This design was run with modified .lib files in place of the original ASAP7 PDK's. Gate delays, capacitances and power were changed (see the excerpt below), so these are not the results of the original ASAP7. The PDK's .lef, .gds and wire RC files are unchanged.

--- src/rtl/uart_rx.sv ---
// uart_rx: 16x-oversampled 8N1-style UART receiver with a one-entry valid/ready holding register.
// Define UART_RX_MAJORITY_EN to vote each bit sample over the last three ticks.
module uart_rx #(
    parameter int DATA_BITS = 8
) (
    input  logic                 clk_i,
    input  logic                 rst_i,
    input  logic                 tick_16x_i,
    input  logic                 rx_i,
    output logic [DATA_BITS-1:0] data_o,
    output logic                 valid_o,
    input  logic                 ready_i,
    output logic                 frame_err_o,
    output logic                 overrun_o,
    output logic                 busy_o
);
    typedef enum logic [2:0] {IDLE, START, DATA, STOP, BREAK} state_t;
    localparam logic [2:0] LAST_BIT = 3'(DATA_BITS - 1);
    state_t               state, state_nx;
    logic [3:0]           tick_cnt, tick_cnt_nx;
    logic [2:0]           bit_idx, bit_idx_nx;
    logic [DATA_BITS-1:0] shift, shift_nx;
    logic                 rx_q, rx_s, bit_s, stop_smp, load;

    always_ff @(posedge clk_i or negedge rst_i)
        if (!rst_i) {rx_s, rx_q} <= 2'b11;
        else        {rx_s, rx_q} <= {rx_q, rx_i};

`ifdef UART_RX_MAJORITY_EN
    logic [1:0] hist;
    always_ff @(posedge clk_i or negedge rst_i)
        if (!rst_i)          hist <= 2'b11;
        else if (tick_16x_i) hist <= {hist[0], rx_s};
    assign bit_s = (hist[1] & hist[0]) | (hist[1] & rx_s) | (hist[0] & rx_s);
`else
    assign bit_s = rx_s;
`endif

    always_comb begin
        state_nx    = state;
        tick_cnt_nx = tick_cnt;
        bit_idx_nx  = bit_idx;
        shift_nx    = shift;
        stop_smp    = 1'b0;
        if (tick_16x_i) begin
            if (state inside {START, DATA, STOP}) tick_cnt_nx = tick_cnt + 4'd1;
            case (state)
                IDLE: if (!rx_s) begin
                    state_nx    = START;
                    tick_cnt_nx = '0;
                end
                START: if (tick_cnt == 4'd7) begin
                    state_nx    = bit_s ? IDLE : DATA;
                    tick_cnt_nx = '0;
                    bit_idx_nx  = '0;
                end
                DATA: if (tick_cnt == 4'd15) begin
                    shift_nx   = {bit_s, shift[DATA_BITS-1:1]};
                    bit_idx_nx = bit_idx + 3'd1;
                    state_nx   = (bit_idx == LAST_BIT) ? STOP : DATA;
                end
                STOP: if (tick_cnt == 4'd15) begin
                    stop_smp = 1'b1;
                    state_nx = bit_s ? IDLE : BREAK;
                end
                BREAK: if (rx_s) state_nx = IDLE;
                default: state_nx = IDLE;
            endcase
        end
    end

    // A full register accepts a new byte only if it is being drained this very cycle.
    assign load = stop_smp && (!valid_o || ready_i);

    always_ff @(posedge clk_i or negedge rst_i)
        if (!rst_i) begin
            state       <= IDLE;
            tick_cnt    <= '0;
            bit_idx     <= '0;
            shift       <= '0;
            data_o      <= '0;
            valid_o     <= 1'b0;
            frame_err_o <= 1'b0;
            overrun_o   <= 1'b0;
            busy_o      <= 1'b0;
        end else begin
            state     <= state_nx;
            tick_cnt  <= tick_cnt_nx;
            bit_idx   <= bit_idx_nx;
            shift     <= shift_nx;
            overrun_o <= stop_smp && !load;
            busy_o    <= state_nx != IDLE;
            if (load) begin
                data_o      <= shift;
                frame_err_o <= !bit_s;
                valid_o     <= 1'b1;
            end else if (ready_i) begin
                valid_o <= 1'b0;
            end
        end
endmodule

--- config.mk ---
export PLATFORM = asap7
export DESIGN_NAME = uart_rx
export DESIGN_NICKNAME = d
export VERILOG_FILES = /design/src/rtl/uart_rx.sv
export SDC_FILE = /design/constraint.sdc
export NUM_CORES = 1
export LEC_CHECK = 0
export BC_NLDM_LIB_FILES = /design/modified/asap7sc7p5t_AO_RVT_FF_nldm_211120.lib /design/modified/asap7sc7p5t_INVBUF_RVT_FF_nldm_220122.lib /design/modified/asap7sc7p5t_OA_RVT_FF_nldm_211120.lib /design/modified/asap7sc7p5t_SIMPLE_RVT_FF_nldm_211120.lib /design/modified/asap7sc7p5t_SEQ_RVT_FF_nldm_220123.lib
export BUFFER_PORTS_ARGS = -buffer_cell BUFx2_ASAP7_75t_R
export CAP_MARGIN = 20
export CORE_MARGIN = 3
export CORE_UTILIZATION = 50
export CORNER = BC
export CTS_CLUSTER_SIZE = 8
export DETAILED_ROUTE_END_ITERATION = 8
export GPL_TIMING_DRIVEN = 0
export PLACE_DENSITY = 0.71
export SLEW_MARGIN = 20
export SYNTH_ARGS = -nofsm -noshare
export SYNTH_HDL_FRONTEND = slang
export SYNTH_SLANG_ARGS = --single-unit
--- constraint.sdc ---
# times in ps, capacitances in fF
create_clock -name clk_i -period 270 [get_ports clk_i]
set_input_delay 0 -clock clk_i [delete_from_list [all_inputs] [get_ports clk_i]]
set_output_delay 0 -clock clk_i [all_outputs]
set_load 5 [all_outputs]
--- asap7_excerpts/config.mk ---
# From asap7/config.mk (excerpt)
# A value set with ?= is a default, which the design's own settings replace.
export DONT_USE_CELLS          = *x1p*_ASAP7* *xp*_ASAP7*
export DONT_USE_CELLS          += SDF* ICG*
export IO_PLACER_H             ?= M4
export IO_PLACER_V             ?= M5
export MIN_ROUTING_LAYER       ?= M2
export MIN_CLK_ROUTING_LAYER   ?= M4
export MAX_ROUTING_LAYER       ?= M7
--- asap7_excerpts/tech.lef ---
# From asap7/lef/asap7_tech_1x_201209.lef (excerpt)
LAYER M2
  TYPE ROUTING ;
  DIRECTION HORIZONTAL ;
  WIDTH 0.018 ;
  PITCH 0.045 0.036 ;
END M2
LAYER M3
  TYPE ROUTING ;
  DIRECTION VERTICAL ;
  PITCH 0.036 ;
  WIDTH 0.018 ;
END M3
LAYER M4
  TYPE ROUTING ;
  DIRECTION HORIZONTAL ;
  PITCH 0.048 ;
  WIDTH 0.024 ;
END M4
LAYER M5
  TYPE ROUTING ;
  DIRECTION VERTICAL ;
  PITCH 0.048 ;
  WIDTH 0.024 ;
END M5
LAYER M6
  TYPE ROUTING ;
  DIRECTION HORIZONTAL ;
  PITCH 0.064 ;
  WIDTH 0.032 ;
END M6
LAYER M7
  TYPE ROUTING ;
  DIRECTION VERTICAL ;
  PITCH 0.064 ;
  WIDTH 0.032 ;
  TYPE ROUTING ;
  DIRECTION VERTICAL ;
END M7
# From asap7/lef/asap7sc7p5t_28_R_1x_220121a.lef (excerpt)
SITE asap7sc7p5t
  CLASS CORE ;
  SIZE 0.054 BY 0.270 ;
END asap7sc7p5t
--- asap7_excerpts/setRC.tcl ---
# From asap7/setRC.tcl (excerpt)
# Resistance in kohm and capacitance in fF, per um of wire. Final timing uses extracted values instead.
set_layer_rc -layer M2 -resistance 4.62311E-02 -capacitance 1.84542E-01
set_layer_rc -layer M3 -resistance 3.63251E-02 -capacitance 1.53955E-01
set_layer_rc -layer M4 -resistance 2.03083E-02 -capacitance 1.89434E-01
set_layer_rc -layer M5 -resistance 1.93005E-02 -capacitance 1.71593E-01
set_layer_rc -layer M6 -resistance 1.18619E-02 -capacitance 1.76146E-01
set_layer_rc -layer M7 -resistance 1.25311E-02 -capacitance 1.47030E-01
set_wire_rc -signal -resistance 3.23151E-02 -capacitance 1.73323E-01
set_wire_rc -clock -resistance 5.13971E-02 -capacitance 1.44549E-01
--- asap7_excerpts/modified/cells.lib ---
/* modified .lib (not the original values) */
/* An excerpt, not the whole library; the values are the modified ones that the flow read. Cells:
   for some kinds of gate, the type with the most total area after synthesis (run 1). It also covers
   part of the worst setup path after layout (run 1). Delay tables are given for some arcs of that
   path, cut to the rows and columns near its slews and loads. The other tables are samples, cut to
   their first index points. All files have the units and conditions of the first. Everything else
   is left out. */
/* /design/modified/asap7sc7p5t_AO_RVT_FF_nldm_211120.lib (modified) */
library (asap7sc7p5t_AO_RVT_FF_nldm_211120) {
  delay_model : table_lookup;
  capacitive_load_unit (1,ff);
  leakage_power_unit : "1pW";
  time_unit : "1ps";
  voltage_unit : "1V";
  input_threshold_pct_fall : 50;
  input_threshold_pct_rise : 50;
  nom_voltage : 0.77;
  output_threshold_pct_fall : 50;
  output_threshold_pct_rise : 50;
  slew_lower_threshold_pct_fall : 10;
  slew_lower_threshold_pct_rise : 10;
  slew_upper_threshold_pct_fall : 90;
  slew_upper_threshold_pct_rise : 90;
  lu_table_template (delay_template_7x7_x1) {
    variable_1 : input_net_transition;
    variable_2 : total_output_net_capacitance;
  }
  power_lut_template (power_template_7x7_x1) {
    variable_1 : input_transition_time;
    variable_2 : total_output_net_capacitance;
  }
  cell (AO21x1_ASAP7_75t_R) {
    area : 0.08748;
    pin (Y) {
      direction : output;
      function : "(A1 * A2) + (B)";
      timing () {
        related_pin : "A2";
        timing_sense : positive_unate;
        timing_type : combinational;
        cell_rise (delay_template_7x7_x1) {
          index_1 ("10, 20, 40");
          index_2 ("0.72, 1.44");
          values ( \
            "14.5994, 17.0027", \
            "16.8999, 19.3621", \
            "19.7613, 22.2093" \
          );
        }
      }
    }
    pin (A1) {
      direction : input;
      capacitance : 0.446406;
    }
    pin (A2) {
      direction : input;
      capacitance : 0.456605;
    }
    pin (B) {
      direction : input;
      capacitance : 0.456813;
    }
  }
  cell (AOI21x1_ASAP7_75t_R) {
    area : 0.11664;
    leakage_power () {
      value : 67.8658;
    }
    pin (Y) {
      direction : output;
      function : "(!A1 * !B) + (!A2 * !B)";
      internal_power () {
        related_pin : "B";
        when : "(!A1 * !A2)";
        rise_power (power_template_7x7_x1) {
          index_1 ("5, 10");
          index_2 ("0.36, 0.72, 1.44");
          values ( \
            "0.383264, 0.388907, 0.394771", \
            "0.376814, 0.379945, 0.385467" \
          );
        }
      }
    }
    pin (A1) {
      direction : input;
      capacitance : 0.892649;
    }
    pin (A2) {
      direction : input;
      capacitance : 0.784634;
    }
    pin (B) {
      direction : input;
      capacitance : 0.893966;
    }
  }
}
/* /design/modified/asap7sc7p5t_INVBUF_RVT_FF_nldm_220122.lib (modified) */
library (asap7sc7p5t_INVBUF_RVT_FF_nldm_211120) {
  lu_table_template (delay_template_7x7_x1) {
    variable_1 : input_net_transition;
    variable_2 : total_output_net_capacitance;
  }
  cell (BUFx3_ASAP7_75t_R) {
    area : 0.08748;
    leakage_power () {
      value : 84.8023;
    }
    pin (Y) {
      direction : output;
      function : "A";
      timing () {
        related_pin : "A";
        timing_sense : positive_unate;
        timing_type : combinational;
        cell_rise (delay_template_7x7_x1) {
          index_1 ("5, 10");
          index_2 ("1.44, 2.88");
          values ( \
            "10.2072, 11.6782", \
            "11.5525, 13.0043" \
          );
        }
      }
    }
    pin (A) {
      direction : input;
      capacitance : 0.596421;
    }
  }
  cell (INVx1_ASAP7_75t_R) {
    area : 0.04374;
    leakage_power () {
      value : 18.9174;
    }
    pin (Y) {
      direction : output;
      function : "!A";
      timing () {
        related_pin : "A";
        timing_sense : negative_unate;
        timing_type : combinational;
        cell_rise (delay_template_7x7_x1) {
          index_1 ("10, 20");
          index_2 ("0.72, 1.44, 2.88");
          values ( \
            "4.16623, 5.52662, 7.93057", \
            "5.47239, 7.2794, 10.1268" \
          );
        }
      }
    }
    pin (A) {
      direction : input;
      capacitance : 0.533298;
    }
  }
}
/* /design/modified/asap7sc7p5t_OA_RVT_FF_nldm_211120.lib (modified) */
library (asap7sc7p5t_OA_RVT_FF_nldm_211120) {
  lu_table_template (delay_template_7x7_x1) {
    variable_1 : input_net_transition;
    variable_2 : total_output_net_capacitance;
  }
  cell (OA21x2_ASAP7_75t_R) {
    area : 0.10206;
    leakage_power () {
      value : 98.2662;
    }
    pin (Y) {
      direction : output;
      function : "(A1 * B) + (A2 * B)";
      timing () {
        related_pin : "A1";
        timing_sense : positive_unate;
        timing_type : combinational;
        cell_rise (delay_template_7x7_x1) {
          index_1 ("5, 10");
          index_2 ("1.44, 2.88");
          values ( \
            "9.78366, 11.3666", \
            "10.6979, 12.2812" \
          );
        }
      }
    }
    pin (A1) {
      direction : input;
      capacitance : 0.476135;
    }
    pin (A2) {
      direction : input;
      capacitance : 0.499337;
    }
    pin (B) {
      direction : input;
      capacitance : 0.489967;
    }
  }
}
/* /design/modified/asap7sc7p5t_SIMPLE_RVT_FF_nldm_211120.lib (modified) */
library (asap7sc7p5t_SIMPLE_RVT_FF_nldm_250407) {
  lu_table_template (delay_template_7x7) {
    variable_1 : input_net_transition;
    variable_2 : total_output_net_capacitance;
  }
  power_lut_template (power_template_7x7) {
    variable_1 : input_transition_time;
    variable_2 : total_output_net_capacitance;
  }
  cell (AND2x2_ASAP7_75t_R) {
    area : 0.08748;
    cell_leakage_power : 66.7143;
    leakage_power () {
      value : 66.7143;
    }
    pin (Y) {
      direction : output;
      function : "(A * B)";
      internal_power () {
        related_pin : "B";
        rise_power (power_template_7x7) {
          index_1 ("5, 10");
          index_2 ("1.44, 2.88, 5.76");
          values ( \
            "0.490853, 0.507244, 0.523021", \
            "0.483431, 0.497758, 0.515131" \
          );
        }
      }
    }
    pin (A) {
      direction : input;
      capacitance : 0.565527;
    }
    pin (B) {
      direction : input;
      capacitance : 0.577011;
    }
  }
  cell (AND5x2_ASAP7_75t_R) {
    area : 0.2916;
    pin (Y) {
      direction : output;
      function : "(A * B * C * D * E)";
      timing () {
        related_pin : "E";
        timing_sense : positive_unate;
        timing_type : combinational;
        cell_rise (delay_template_7x7) {
          index_1 ("10, 20, 40");
          index_2 ("5.76, 11.52");
          values ( \
            "30.4756, 38.0205", \
            "31.4986, 39.0432", \
            "32.9613, 40.52" \
          );
        }
      }
    }
    pin (A) {
      direction : input;
      capacitance : 1.08663;
    }
    pin (B) {
      direction : input;
      capacitance : 1.0386;
    }
    pin (C) {
      direction : input;
      capacitance : 1.07039;
    }
    pin (D) {
      direction : input;
      capacitance : 1.03709;
    }
    pin (E) {
      direction : input;
      capacitance : 1.02537;
    }
  }
  cell (NAND2x1_ASAP7_75t_R) {
    area : 0.08748;
    cell_leakage_power : 53.3066;
    leakage_power () {
      value : 53.3066;
    }
    pin (Y) {
      direction : output;
      function : "(!A) + (!B)";
      timing () {
        related_pin : "A";
        timing_sense : negative_unate;
        timing_type : combinational;
        cell_rise (delay_template_7x7) {
          index_1 ("5, 10, 20");
          index_2 ("0.72, 1.44, 2.88");
          values ( \
            "5.89375, 7.41547, 10.3735", \
            "7.13942, 8.67023, 11.6484", \
            "9.34367, 11.1651, 14.2606" \
          );
        }
      }
    }
    pin (A) {
      direction : input;
      capacitance : 0.744496;
    }
    pin (B) {
      direction : input;
      capacitance : 0.745579;
    }
  }
  cell (NOR2x1_ASAP7_75t_R) {
    area : 0.08748;
    cell_leakage_power : 30.2761;
    leakage_power () {
      value : 30.2761;
    }
    pin (Y) {
      direction : output;
      function : "(!A * !B)";
      timing () {
        related_pin : "A";
        timing_sense : negative_unate;
        timing_type : combinational;
        cell_rise (delay_template_7x7) {
          index_1 ("5, 10");
          index_2 ("0.72, 1.44");
          values ( \
            "6.93307, 8.86336", \
            "8.1784, 10.1703" \
          );
        }
      }
    }
    pin (A) {
      direction : input;
      capacitance : 0.99139;
    }
    pin (B) {
      direction : input;
      capacitance : 1.00481;
    }
  }
  cell (OR3x1_ASAP7_75t_R) {
    area : 0.08748;
    cell_leakage_power : 48.7805;
    leakage_power () {
      value : 48.7805;
    }
    pin (Y) {
      direction : output;
      function : "(A) + (B) + (C)";
    }
    pin (A) {
      direction : input;
      capacitance : 0.483734;
    }
    pin (B) {
      direction : input;
      capacitance : 0.453758;
    }
    pin (C) {
      direction : input;
      capacitance : 0.478238;
    }
  }
  cell (OR4x2_ASAP7_75t_R) {
    area : 0.11664;
    pin (Y) {
      direction : output;
      function : "(A) + (B) + (C) + (D)";
      timing () {
        related_pin : "C";
        timing_sense : positive_unate;
        timing_type : combinational;
        cell_fall (delay_template_7x7) {
          index_1 ("20, 40");
          index_2 ("2.88, 5.76");
          values ( \
            "27.785, 31.7188", \
            "30.3227, 34.2629" \
          );
        }
      }
    }
    pin (A) {
      direction : input;
      capacitance : 0.486145;
    }
    pin (B) {
      direction : input;
      capacitance : 0.454338;
    }
    pin (C) {
      direction : input;
      capacitance : 0.452645;
    }
    pin (D) {
      direction : input;
      capacitance : 0.465989;
    }
  }
  cell (TIEHIx1_ASAP7_75t_R) {
    area : 0.04374;
    cell_leakage_power : 0.631338;
    leakage_power () {
      value : 0.631338;
    }
    pin (H) {
      direction : output;
      function : "1";
    }
  }
  cell (XNOR2x1_ASAP7_75t_R) {
    area : 0.17496;
    cell_leakage_power : 85.5303;
    leakage_power () {
      value : 85.5303;
    }
    pin (Y) {
      direction : output;
      function : "(A * B) + (!A * !B)";
      timing () {
        related_pin : "A";
        timing_sense : non_unate;
        timing_type : combinational;
        cell_rise (delay_template_7x7) {
          index_1 ("5, 10, 20");
          index_2 ("0.72, 1.44");
          values ( \
            "8.45128, 10.7095", \
            "10.239, 12.4546", \
            "13.0617, 15.8084" \
          );
        }
      }
    }
    pin (A) {
      direction : input;
      capacitance : 1.49629;
    }
    pin (B) {
      direction : input;
      capacitance : 1.51232;
    }
  }
}
/* /design/modified/asap7sc7p5t_SEQ_RVT_FF_nldm_220123.lib (modified) */
library (asap7sc7p5t_SEQ_RVT_FF_nldm_220123) {
  lu_table_template (delay_template_7x7) {
    variable_1 : input_net_transition;
    variable_2 : total_output_net_capacitance;
  }
  power_lut_template (passive_power_template_7x1) {
    variable_1 : input_transition_time;
  }
  cell (DFFASRHQNx1_ASAP7_75t_R) {
    area : 0.37908;
    leakage_power () {
      value : 188.764;
    }
    pin (QN) {
      direction : output;
      function : "IQN";
      timing () {
        related_pin : "CLK";
        timing_sense : non_unate;
        timing_type : rising_edge;
        cell_fall (delay_template_7x7) {
          index_1 ("10, 20, 40");
          index_2 ("2.88, 5.76");
          values ( \
            "38.1527, 45.7607", \
            "40.3683, 47.9767", \
            "43.637, 51.2516" \
          );
        }
      }
    }
    pin (CLK) {
      direction : input;
      capacitance : 0.392459;
      internal_power () {
        when : "(!D * !RESETN * !SETN * !QN)";
        rise_power (passive_power_template_7x1) {
          index_1 ("5, 10, 20");
          values ( \
            "0.270945, 0.267025, 0.263227" \
          );
        }
      }
    }
    pin (D) {
      direction : input;
      capacitance : 0.486275;
    }
    pin (RESETN) {
      direction : input;
      capacitance : 0.626269;
    }
    pin (SETN) {
      direction : input;
      capacitance : 0.908279;
    }
    ff (IQN,IQNN) {
      clear : "!SETN";
      clocked_on : "CLK";
      next_state : "!D";
      preset : "!RESETN";
    }
  }
}
The following results are with the modified .lib, not the original.
# ---- After elaboration in Yosys (flattened, before gate mapping)
# Index checks and enable logic that the tools add are counted.
dict set report word_totals {
  regBits 32
  wordCells 57
  inputBits 5
  output_inout_bits 12
}
dict set report op_classes {
  reduce_logical 13
  muxes 22
  n_eq_ne 9
  addsub 2
}
# operator count
set op_table {}
lappend op_table {{$mux W3} 9}
lappend op_table {{$pmux W3 S5} 1}
lappend op_table {{$mux W4} 3}
lappend op_table {{$pmux W4 S2} 1}
lappend op_table {{$eq A3 B2 Y1 const B} 2}
lappend op_table {{$eq A3 B3 Y1 const B} 2}
lappend op_table {{$mux W1} 6}
lappend op_table {{$pmux W3 S2} 1}
lappend op_table {{$reduce_bool A3 Y1} 2}
lappend op_table {{$add A4 B1 Y4 const B} 1}
lappend op_table {{$eq A4 B3 Y1 const B} 1}
lappend op_table {{$eq A4 B4 Y1 const B} 1}
lappend op_table {{$ne A2 B1 Y1 const B} 2}
lappend op_table {{$reduce_and A4 Y1} 1}
lappend op_table {{$reduce_bool A2 Y1} 2}
lappend op_table {{$add A3 B1 Y3 const B} 1}
lappend op_table {{$eq A3 B1 Y1 const B} 1}
lappend op_table {{$logic_not A1 Y1} 3}
lappend op_table {{$logic_not A3 Y1} 1}
lappend op_table {{$reduce_and A3 Y1} 1}
lappend op_table {{$logic_and A1 B1 Y1} 2}
lappend op_table {{$mux W2} 1}
lappend op_table {{$logic_or A1 B1 Y1} 1}

# ---- Depth between registers and ports, before layout
# Gate-level depths: netlist (run 1).
dict set report logic_depth {
  depth_word 7
  mapped_depth 7
  mapped_depth_nobuf 5
}

# ---- Worst setup path before layout (run 1)
# OpenSTA, ideal clock, no wires.
dict set report synth_path {
  path_kind {register to register}
  start {register tick_cnt[3]}
  end {register busy_o}
  arrival_ps 132.6
  synth_period_minus_slack_ps 144.0
  required_time_ps 258.6
  path_stages_with_launch 7
  n_path_buf 1
  path_slack_ps 126.0
  setup_ps 11.4
  cell_sequence {DFFASRHQNx1 -> OR4x2 -> INVx1 -> AND5x2 -> AO21x1 -> BUFx3 -> OR3x2}
}
dict set report synth_via {
  elab_chain_len 5
  elab_cells_between_ends 8
  classes_between {2 x eq/ne; 5 x mux; 1 x reduce/logical}
}
# item line
set synth_rtl {}
lappend synth_rtl {{start, declared} 20} ;# logic [3:0] tick_cnt, tick_cnt_nx;
lappend synth_rtl {{start signal, assigned} 88} ;# tick_cnt <= tick_cnt_nx;
lappend synth_rtl {{$eq A4 B4 Y1 or $eq A4 B3 Y1 (tied branches)} {57, 62, 52}}
lappend synth_rtl {{$mux W3 (on tied branches)} {62, 52, 57}}
lappend synth_rtl {{$pmux W3 S5 *} 47} ;# case (state)
lappend synth_rtl {{$mux W3 *} 45} ;# if (tick_16x_i) begin
lappend synth_rtl {{via state_nx[2]} 19} ;# state_t state, state_nx;
lappend synth_rtl {{$reduce_bool A3 Y1 *} 92} ;# busy_o <= state_nx != IDLE;
lappend synth_rtl {{end signal, assigned} 85} ;# busy_o <= 1'b0;
lappend synth_rtl {{end signal, assigned} 92}
lappend synth_rtl {{end, declared} 15} ;# output logic busy_o
# The timed path passes the listed nets; every way through them passes the cells marked *.
# A chain may end at the register's enable or synchronous reset.

# ---- Worst setup path after layout (run 1)
dict set report layout_path {
  start {register tick_cnt[0]}
  end {register busy_o}
}
# Same word-level chain as after synthesis.

# ---- Use of the excerpt's cells after synthesis (run 1)
# cell_type count area_um2
set synth_cell_usage {}
lappend synth_cell_usage {DFFASRHQNx1 32 12.131}
lappend synth_cell_usage {AOI21x1 18 2.100}
lappend synth_cell_usage {AND2x2 22 1.925}
lappend synth_cell_usage {INVx1 22 0.962}
lappend synth_cell_usage {NAND2x1 7 0.612}
lappend synth_cell_usage {OA21x2 5 0.510}
lappend synth_cell_usage {OR3x1 5 0.437}
lappend synth_cell_usage {AO21x1 4 0.350}
lappend synth_cell_usage {BUFx3 4 0.350}
lappend synth_cell_usage {AND5x2 1 0.292}
lappend synth_cell_usage {NOR2x1 3 0.262}
lappend synth_cell_usage {OR4x2 2 0.233}
lappend synth_cell_usage {XNOR2x1 1 0.175}
lappend synth_cell_usage {TIEHIx1 1 0.044}
lappend synth_cell_usage {{other types (12)} 28 2.974}
lappend synth_cell_usage {total 155 23.357}

# ---- Worst setup path after layout (run 1), arc by arc
# Loads are pin plus wire capacitance. Wire resistance can move a delay away from a plain table lookup.
dict set report layout_launch {
  path_kind {register to register}
  launch_clock_arrival_ps 29.8
}
# cell_type pins edges input_wire_delay_ps input_slew_ps fanout load_cap_fF cell_delay_ps
set layout_arcs {}
lappend layout_arcs {DFFASRHQNx1 {CLK -> QN} {rise -> fall} 0.0 15.7 5 4.14 42.5}
lappend layout_arcs {OR4x2 {C -> Y} {fall -> fall} 0.6 27.5 6 3.87 29.8}
lappend layout_arcs {INVx1 {A -> Y} {fall -> rise} 0.6 14.8 3 2.77 8.7}
lappend layout_arcs {AND5x2 {E -> Y} {rise -> rise} 0.1 12.6 4 2.32 26.2}
lappend layout_arcs {AO21x1 {A2 -> Y} {rise -> rise} 0.2 12.1 1 0.73 15.1}
lappend layout_arcs {BUFx3 {A -> Y} {rise -> rise} 0.1 8.6 2 1.06 10.8}
lappend layout_arcs {OR3x2 {C -> Y} {rise -> rise} 0.1 4.9 1 0.59 8.3}
dict set report layout_capture {
  arrival_ps 172.9
  required_time_ps 289.3
  path_slack_ps 116.4
}

The following results are with the modified .lib, not the original.
==> impl_metrics.env, run 1 <==
export IMPL_status="finished, final reports clean"
export IMPL_initial_utilization_pct=53.0
export IMPL_numPortBuffers=15
export IMPL_power_density_nw_per_um2=19300
export IMPL_grt_overflow_total=0
export IMPL_nNetsFinal=226
export IMPL_rows=24
export IMPL_clkSinkCount=32
export IMPL_required_ps=289
export IMPL_remaining_drc_errors=0
export IMPL_htreeDepth=2
export IMPL_finalClockSkew_ps=1.99
export IMPL_drtAntennaViolNets=0
export IMPL_grt_pass1_wl_um=718
export IMPL_p_seq_share_pct=39.3
export IMPL_power_uw=558
export IMPL_relSlewSlack_pct=77.6
export IMPL_diodes=0
export IMPL_cts_reportedPaths_clkPinSlew_ps=16
export IMPL_hold_slack_ps=3.19
export IMPL_drive_above_1_share_pct=35.7
export IMPL_cts_tree="built"
export IMPL_fin_crit_sh_pct=56.9
export IMPL_finalHoldViolCount=0
export IMPL_synth_seq_cells=32
export IMPL_p_sw_uw=199
export IMPL_cp_end_kind="flop"
export IMPL_core_um2=44.1
export IMPL_worstMarginPinSlew_ps=71.6
export IMPL_combPwrFrac_pct=42.8
export IMPL_wl_m4_um=41
export IMPL_cts_resized=0
export IMPL_max_clock_freq_mhz=6510
export IMPL_cts_buffers=5
export IMPL_firstDrtPassIters=2
export IMPL_hold_class="in -> reg"
export IMPL_reg2reg_slack_ps=116
export IMPL_rr_startpoint="tick_cnt[0]"
export IMPL_start_kind="flop"
export IMPL_routabilityCongestion=0.511
export IMPL_leakagePower_uw=0.0125
export IMPL_crit_type="reg -> reg"
export IMPL_swShare_pct=35.7
export IMPL_synth_avg_cell_area_um2=0.151
export IMPL_hp_start="tick_16x_i"
export IMPL_fill_cells=253
export IMPL_hpwl_um=319
export IMPL_synthDominantCellAreaShare_pct=51.9
export IMPL_wirelength_um=432
export IMPL_final_max_slew_viol_count=0
export IMPL_fp_dieH_um=12.8
export IMPL_grt_total_usage_pct=3.34
export IMPL_wl_per_cell_um=1.61
export IMPL_synthCells=155
export IMPL_avgViaCountPerCell=5.87
export IMPL_grt_pass1_vias=1477
export IMPL_synth_cell_area_um2=23.4
export IMPL_cts_buffer_depth=2
export IMPL_cts_root_buf="BUFx2"
export IMPL_grt_max_degree=31
export IMPL_dieArea_um2=165
export IMPL_yosysSeqAreaShare_pct=51.9
export IMPL_rsz0062_at_grt="no"
export IMPL_finalSetupViolCount=0
export IMPL_path_max_fanout=6
export IMPL_io_pins=17
export IMPL_synth_cell_types=26
export IMPL_route_m3_wl_um=214
export IMPL_r2r_end="busy_o"
export IMPL_wl_m2_um=167
export IMPL_worst_slack_ps=116
export IMPL_min_to="bit_idx[0]"
export IMPL_reg2reg_depth=6
export IMPL_fin_crit_ps=154
export IMPL_synth_area_top_cells="DFFASRHQNx1 52%, AOI21x1 9.0%, AND2x2 8.2%"
export IMPL_p_int_uw=359
export IMPL_ir_worst_vdd_uv=3460
export IMPL_whs_path_depth=5
export IMPL_clk_latency_ps=30
export IMPL_worst_ep_arrival_time_ps=173
export IMPL_via_count=1580
export IMPL_drt_iter0_drc=39
export IMPL_yosysTopAreaCell="DFFASRHQNx1"
export IMPL_die_w_um=12.8
export IMPL_cap_violations=0
export IMPL_pwr_share_clk_pct=17.8
export IMPL_utilization_pct=65.4
export IMPL_area_growth_pct=23.4
export IMPL_tns_ps=0
export IMPL_ys_warn_count=1
export IMPL_pre_cts_slack_ps=120
==> routing by layer <==
layer / track usage (%) / share of wire, % / vias up
M1: - / - / 605
M2: 7.41 / 39 / 869
M5: 0.811 / 1.6 / 0
M3: 6.58 / 50 / 92
M6: 0 / 0 / 0
M7: 0 / 0 / -
M4: 1.38 / 9.5 / 14
==> through the flow <==
stage | std cells | instance area [µm²]
after floorplan | 186 | 24.7
after global placement | 249 | 27.2
after detailed placement | 249 | 27.2
after CTS | 269 | 28.8
after global routing | 269 | 28.8
final | 269 | 28.8
==> registers in the layout (all words and copies together), names as in the netlist <==
name         flops
data_o           8
shift            8
tick_cnt         4
bit_idx          3
state            3
bit_s            1
busy_o           1
frame_err_o      1
overrun_o        1
rx_q             1
valid_o          1
==> power groups by stage <==
stage / clock network [µW] / registers, µW / logic [µW]
after CTS: 101 / 219 / 240
final: 99.5 / 219 / 239
after global routing: 106 / 222 / 252
after detailed placement: 0 / 222 / 235
after floorplan: 0 / 216 / 206
after global placement: 0 / 220 / 230
==> synth_stat cells <==
| cell | number |
|---|---|
| DFFASRHQNx1 | 32 |
| AND2x2 | 22 |
| INVx1 | 22 |
| AOI21x1 | 18 |
| NAND2x1 | 7 |
| AND3x1 | 5 |
| OA21x2 | 5 |
| OR3x1 | 5 |
| AO21x1 | 4 |
| BUFx2 | 4 |
| BUFx3 | 4 |
| OAI21x1 | 4 |
| NOR2x1 | 3 |
| OR2x2 | 3 |
| AND5x1 | 2 |
| NAND3x1 | 2 |
| OA211x2 | 2 |
| OR4x2 | 2 |
| OR5x1 | 2 |
| AND5x2 | 1 |
| AO221x1 | 1 |
| AOI22x1 | 1 |
| OR3x2 | 1 |
| OR4x1 | 1 |
| TIEHIx1 | 1 |
| XNOR2x1 | 1 |
==> worst max-delay path by stage <==
| stage | start | end | slack [ps] | cells after the start |
|---|---|---|---|---|
| floorplan | tick_cnt[3] | busy_o | 126 | 6 |
| global placement | tick_cnt[3] | busy_o | 120 | 6 |
| detailed placement | tick_cnt[0] | busy_o | 120 | 6 |
| CTS | tick_cnt[0] | busy_o | 118 | 6 |
| global route | tick_cnt[0] | busy_o | 113 | 6 |
| finish | tick_cnt[0] | busy_o | 116 | 6 |
==> logic make-up after synthesis <==
| logic type | synth area share [%] |
|---|---|
| xor+xnor | 0.749 |
| compound gates | 16.9 |
| simple gates | 23.3 |
| flops | 51.9 |
| buf+inv | 6.87 |
| other cells | 0.187 |
==> critical path: stages (launching register included) <==
cell,delay [ps]
DFFASRHQNx1,42
OR4x2,30
INVx1,9
AND5x2,26
AO21x1,15
BUFx3,11
OR3x2,8
==> cell type report <==
type                    instances  area, µm²  share of cell area (%)
flip-flops and latches         32       12.1                    42.1
tie cells                      32       1.40                    4.86
well taps                      48       1.40                    4.86
repair buffers                 28       2.04                    7.08
clock buffers                   7      0.671                    2.33
multi-input cells              92       9.58                    33.2
plain buffers                   8      0.642                    2.23
inverters                      22      0.962                    3.34
==> cell usage in the layout, fill, tap and decap left out, types with 2 or more instances in the layout <==
cell type    Yosys  layout
BUFx3            4       4
NAND2x1          7       7
AND3x1           5       5
OR2x2            3       3
AND5x1           2       2
OA21x2           5       5
NOR2x1           3       3
OA211x2          2       2
AND2x2          22      22
AOI21x1         18      18
DFFASRHQNx1     32      32
NAND3x1          2       2
OR4x2            2       2
TIEHIx1          1      32
AO21x1           4       4
OAI21x1          4       4
BUFx2            4      38
INVx1           22      22
OR3x1            5       5
OR5x1            2       2
==> timing repair <==
item,4_1_cts,5_1_grt
endpoints found under the hold margin,41,0
setup buffers,0,0
hold buffers,13,0
Power figures use the tool's default switching activity.
==> inputs of run 2 (changes only) <==
ABC_AREA = 1   (was not set)
PLACE_DENSITY = 0.73   (was 0.71)
clock period = 140 ps   (was 270 ps; I/O delays follow)
The following results are with the modified .lib, not the original.
==> run 2 against run 1 <==
  * Die area grew 6.1%
  * Sequential share of layout area shrank 3.9 points
  * Non-clock buffer count shrank 3
  * Global-route usage shrank 0.23 points
  * Area after synthesis grew 12%
  * Clock-buffer cell count is the same
  * Setup slack lost 110 ps
  * Via count shrank 0.32%
  * First-iteration DRC count shrank 41%
  * Worst hold slack lost 0.94 ps
==> impl_metrics.env, run 2 <==
export IMPL_reg2reg_depth=7
export IMPL_endpoint="shift[7]"
export IMPL_start_kind="flop"
export IMPL_combPwrFrac_pct=46.5
export IMPL_cts_resized=0
export IMPL_synth_area_top_cells="DFFASRHQNx1 47%, NAND2x1 15%, OAI21x1 12%"
export IMPL_rsz0062_at_grt="no"
export IMPL_relSlewSlack_pct=75.8
export IMPL_numPortBuffers=15
export IMPL_pwr_share_clk_pct=19.1
export IMPL_wirelength_um=411
export IMPL_core_um2=48.5
export IMPL_p_seq_share_pct=34.3
export IMPL_dpl_cell_count=285
export IMPL_cap_violations=0
export IMPL_synth_avg_cell_area_um2=0.138
export IMPL_path_max_fanout=10
export IMPL_instances_no_fill=307
export IMPL_grt_pass1_vias=1497
export IMPL_final_common_cell="INVx1"
export IMPL_hold_class="in -> async"
export IMPL_crit_type="reg -> reg"
export IMPL_p_int_uw=612
export IMPL_diodes=0
export IMPL_grt_max_degree=31
export IMPL_drtAntennaViolNets=0
export IMPL_reg2reg_slack_ps=6
export IMPL_synth_seq_cells=32
export IMPL_fin_crit_sh_pct=95.6
export IMPL_synth_common_cells="49 x INVx1, 45 x NAND2x1, 32 x DFFASRHQNx1"
export IMPL_cts_buffers=5
export IMPL_cp_startpoint="state[2]"
export IMPL_r2r_end="shift[7]"
export IMPL_synth_cell_area_um2=26.1
export IMPL_finalHoldViolCount=0
export IMPL_synth_most_common_cell="INVx1"
export IMPL_hpwl_um=312
export IMPL_remaining_drc_errors=0
export IMPL_p_sw_uw=442
export IMPL_grt_pass1_wl_um=719
export IMPL_ys_warn_count=1
export IMPL_top_regs="data_o: 8 flops, shift: 8 flops, tick_cnt: 4 flops"
export IMPL_fin_crit_ps=134
export IMPL_synth_cell_types=17
export IMPL_synthCells=189
export IMPL_nNetsFinal=261
export IMPL_dieArea_um2=175
export IMPL_routabilityCongestion=0.526
export IMPL_yosysTopAreaCell="DFFASRHQNx1"
export IMPL_clk_latency_ps=30
export IMPL_grt_total_usage_pct=3.11
export IMPL_via_count=1575
export IMPL_drive_above_1_share_pct=23.3
export IMPL_finalSetupViolCount=0
export IMPL_cts_reportedPaths_clkPinSlew_ps=17
export IMPL_ir_worst_vdd_uv=7510
export IMPL_area_growth_pct=21.8
export IMPL_rr_startpoint="state[2]"
export IMPL_cp_end_kind="flop"
export IMPL_cts_buffer_depth=2
export IMPL_drt_iter0_drc=23
export IMPL_rows=25
export IMPL_worst_ep_arrival_time_ps=154
export IMPL_layout_common_cells="49 x INVx1, 45 x NAND2x1, 35 x BUFx2"
export IMPL_yosysSeqAreaShare_pct=46.5
export IMPL_swShare_pct=41.9
export IMPL_tns_ps=0
export IMPL_cts_root_buf="BUFx2"
export IMPL_finalClockSkew_ps=2.51
export IMPL_io_pins=17
export IMPL_status="finished, final reports clean"
export IMPL_leakagePower_uw=0.0128
export IMPL_firstDrtPassIters=2
export IMPL_clkSinkCount=32
export IMPL_synthDominantCellAreaShare_pct=46.5
export IMPL_cts_setup_buffers=0
export IMPL_max_clock_freq_mhz=7470
export IMPL_wl_m4_um=24
export IMPL_async_flop_share_pct=100
export IMPL_initial_utilization_pct=53.8
export IMPL_power_density_nw_per_um2=33200
export IMPL_wl_per_cell_um=1.34
export IMPL_htreeDepth=2
export IMPL_hold_buffers=14
export IMPL_synthFlopType="DFFASRHQNx1"
export IMPL_final_max_slew_viol_count=0
export IMPL_route_m3_wl_um=194
export IMPL_avgViaCountPerCell=5.13
export IMPL_die_w_um=13.2
export IMPL_required_ps=160
export IMPL_fp_dieH_um=13.2
export IMPL_cts_tree="built"
export IMPL_worstMarginPinSlew_ps=77.4
export IMPL_grt_overflow_total=0
export IMPL_wl_m2_um=180
==> run 2: cell count changes after synthesis, moves of 5 or more <==
cell,previous run,this run
AND2x2,22,0
AOI21x1,18,0
INVx1,22,49
NAND2x1,7,45
NAND2x2,0,7
OAI21x1,4,26
OR3x1,5,0
==> run 2: cells by family after synthesis <==
group | share of synthesized area [%]
other | 0.168
AOI/OAI and AO/OA | 14.9
DFF | 46.5
and+or+nand+nor | 26.3
buffers and inverters | 12.0
==> run 2: power groups by stage <==
stage	combinational [µW]	sequential, µW	clock, µW
final	490	362	202
after global routing	523	367	218
after CTS	496	363	206
after detailed placement	486	368	0
after global placement	482	367	0
after floorplan	423	361	0
==> run 2: how the worst min path moves through the flow <==
stage | from | endpoint | slack [ps] | cells past startpoint
2_1_floorplan | rst_i | bit_s | -20 | 0
3_3_place_gp | rx_i | rx_q | 2 | 1
3_5_place_dp | rx_i | rx_q | 2 | 1
4_1_cts | rst_i | bit_s | 0.9 | 5
5_1_grt | rst_i | rx_q | 2 | 5
6_report | rst_i | bit_s | 2 | 5
==> run 2: layout make-up <==
type,count,area (µm²)
fill,298,16.7
sequential,32,12.1
multi-input combinational,102,10.8
inverter,50,2.20
timing repair buffer,29,2.11
tap,50,1.46
tie,32,1.40
buffer,4,0.933
clock buffer,7,0.671
clock inverter,1,0.0729
==> run 2: through the flow <==
step	util (%)	area (µm²)	total power (µW)	worst slack [ps]	hold WS, ps
3_3_place_gp	61.8	30.0	850	9.02	1.65
2_1_floorplan	-	27.4	785	17.5	-20.4
3_5_place_dp	61.8	30.0	854	9.16	1.76
6_report	65.5	31.7	1050	6.14	2.25
4_1_cts	65.5	31.7	1070	7.47	0.928
5_1_grt	65.5	31.7	1110	1.39	2.27
==> run 2: worst max-delay path: stages, from the launching register on <==
cell	delay [ps]
DFFASRHQNx1	44
NAND2x1	11
INVx1	8
NAND2x2	10
OR2x2	15
BUFx12f	11
BUFx12f	12
OA21x2	9
==> run 2: metal layers <==
layer	GRT usage, %	vias up	part of all wire [%]
M7	0	-	0
M5	0.864	0	2.9
M2	7.12	861	44
M1	-	656	-
M6	0	0	0
M4	1.25	13	5.8
M3	5.88	45	47
==> inputs of run 3 (changes only) <==
SETUP_SLACK_MARGIN = 30.0   (was not set)
The following results are with the modified .lib, not the original.
==> run 3 against run 2 <==
  * Die area stayed put
  * Total power is 15% higher
  * Non-clock buffer count is 27 higher
  * First-iteration DRC count is 100% higher
  * Register-to-register slack better by 11 ps
  * Worst hold slack better by 0.11 ps
  * Flip-flop and latch count stayed put
  * Critical path depth is 1 higher
  * Clock-buffer cell count stayed put
  * Design area is 11% higher
  * Fmax is 9.1% higher
  * Sequential share of layout area is 3.8 points lower
==> impl_metrics.env, run 3 (synthesis gave the netlist of run 2 again) <==
export IMPL_fin_crit_ps=123
export IMPL_tns_ps=0
export IMPL_cp_end_kind="flop"
export IMPL_power_density_nw_per_um2=34500
export IMPL_area_growth_pct=35.1
export IMPL_wl_per_cell_um=1.41
export IMPL_rows=25
export IMPL_worstMarginPinSlew_ps=74.1
export IMPL_whs_path_depth=6
export IMPL_rsz0062_at_grt="yes"
export IMPL_cts_buffers=5
export IMPL_reg2reg_slack_ps=17
export IMPL_hpwl_um=302
export IMPL_final_max_slew_viol_count=0
export IMPL_cp_startpoint="tick_cnt[3]"
export IMPL_hp_start="ready_i"
export IMPL_grt_max_degree=31
export IMPL_relSlewSlack_pct=76.8
export IMPL_finalClockSkew_ps=2.35
export IMPL_htreeDepth=2
export IMPL_clk_latency_ps=31
export IMPL_wirelength_um=472
export IMPL_fp_dieH_um=13.2
export IMPL_routabilityCongestion=0.494
export IMPL_cts_buffer_depth=2
export IMPL_path_max_fanout=5
export IMPL_min_to="overrun_o"
export IMPL_cts_root_buf="BUFx2"
export IMPL_core_um2=48.5
export IMPL_start_kind="flop"
export IMPL_crit_type="reg -> reg"
export IMPL_rr_startpoint="tick_cnt[3]"
export IMPL_instances_no_fill=335
export IMPL_drt_iter0_drc=46
export IMPL_avgViaCountPerCell=5.21
export IMPL_initial_utilization_pct=53.8
export IMPL_top_regs="data_o: 8 flops, shift: 8 flops, tick_cnt: 4 flops"
export IMPL_nNetsFinal=289
export IMPL_dieArea_um2=175
export IMPL_grt_pass1_vias=1637
export IMPL_dpl_cell_count=285
export IMPL_cts_tree="built"
export IMPL_via_count=1746
export IMPL_grt_total_usage_pct=3.44
export IMPL_diodes=0
export IMPL_hold_slack_ps=2.35
export IMPL_clkSinkCount=32
export IMPL_remaining_drc_errors=0
export IMPL_cts_reportedPaths_clkPinSlew_ps=17
export IMPL_status="finished, final reports clean"
export IMPL_wl_m4_um=36
export IMPL_required_ps=160
export IMPL_grt_overflow_total=0
export IMPL_die_w_um=13.2
export IMPL_wl_m2_um=191
export IMPL_route_m3_wl_um=232
export IMPL_finalSetupViolCount=0
export IMPL_r2r_end="shift[0]"
export IMPL_hold_class="in -> reg"
export IMPL_finalHoldViolCount=0
export IMPL_max_clock_freq_mhz=8150
export IMPL_firstDrtPassIters=2
export IMPL_drive_above_1_share_pct=35.1
export IMPL_leakagePower_uw=0.0160
export IMPL_worst_ep_arrival_time_ps=143
export IMPL_drtAntennaViolNets=0
export IMPL_io_pins=17
export IMPL_final_common_cell="INVx1"
export IMPL_numPortBuffers=15
export IMPL_cap_violations=0
export IMPL_layout_common_cells="46 x INVx1, 37 x NAND2x1, 36 x BUFx2"
export IMPL_fin_crit_sh_pct=87.7
export IMPL_ir_worst_vdd_uv=6720
export IMPL_reg2reg_depth=8
export IMPL_grt_pass1_wl_um=783
## run 3: cell count changes in the layout (fill, tap and decap cells not counted), sizes merged
cell	previous run	this run
NAND2	52	53
BUF	40	67
## run 3: power by group
part           switching, µW  internal (µW)  total, µW
Sequential              48.2            304        352
Combinational            347            309        656
Clock                    101            104        205
Total                    497            717       1210
## run 3: metrics by stage
step / setup WS, ps / power [µW] / cell area, µm² / util, %
finish: 17.3 / 1210 / 35.2 / 72.6
detailed placement: 11.0 / 857 / 30.0 / 61.8
CTS: 17.5 / 1190 / 34.5 / 71.2
global placement: 11.3 / 853 / 30.0 / 61.8
floorplan: 18.6 / 786 / 27.4 / -
global route: 12.3 / 1270 / 35.2 / 72.6
## run 3: routing by layer
layer	GRT usage, %	vias to the layer above	share of wire [%]
M1	-	713	-
M2	7.51	947	40
M3	6.71	69	49
M4	1.41	15	7.6
M5	1.07	2	2.5
M6	0	0	0
M7	0	-	0
## run 3: worst max-delay path: stages, from the launching register on
cell and delay [ps]:
DFFASRHQNx1 34, INVx1 6, NAND2x2 8, NOR2x2 9, NAND2x2 8, OR2x2 14
BUFx12f 12, BUFx12f 11, OA21x2 9
## run 3: layout make-up
class	instances	area, µm²
fillers	263	13.3
flip-flops and latches	32	12.1
multi-input cells	103	11.4
repair buffers	56	4.87
inverters	50	2.25
well taps	50	1.46
tie cells	32	1.40
plain buffers	4	0.933
clock buffers	7	0.671
clock inverters	1	0.0729
## run 3: how the worst max path moves through the flow
stage,end,slack [ps],depth (start not counted)
after detailed placement,shift[3],11,7
final,shift[0],17,8
after CTS,data_o[4],18,9
after floorplan,shift[0],19,8
after global placement,shift[5],11,7
after global routing,valid_o,12,9
## run 3: what timing repair did
action | CTS | global route
endpoints found under the setup margin | 23 | 28
setup buffers | 18 | 5
pin swaps | 12 | 8
hold buffers | 13 | 2
gates cloned | 4 | 0
endpoints found under the hold margin | 47 | 11
gates resized for setup | 20 | 3
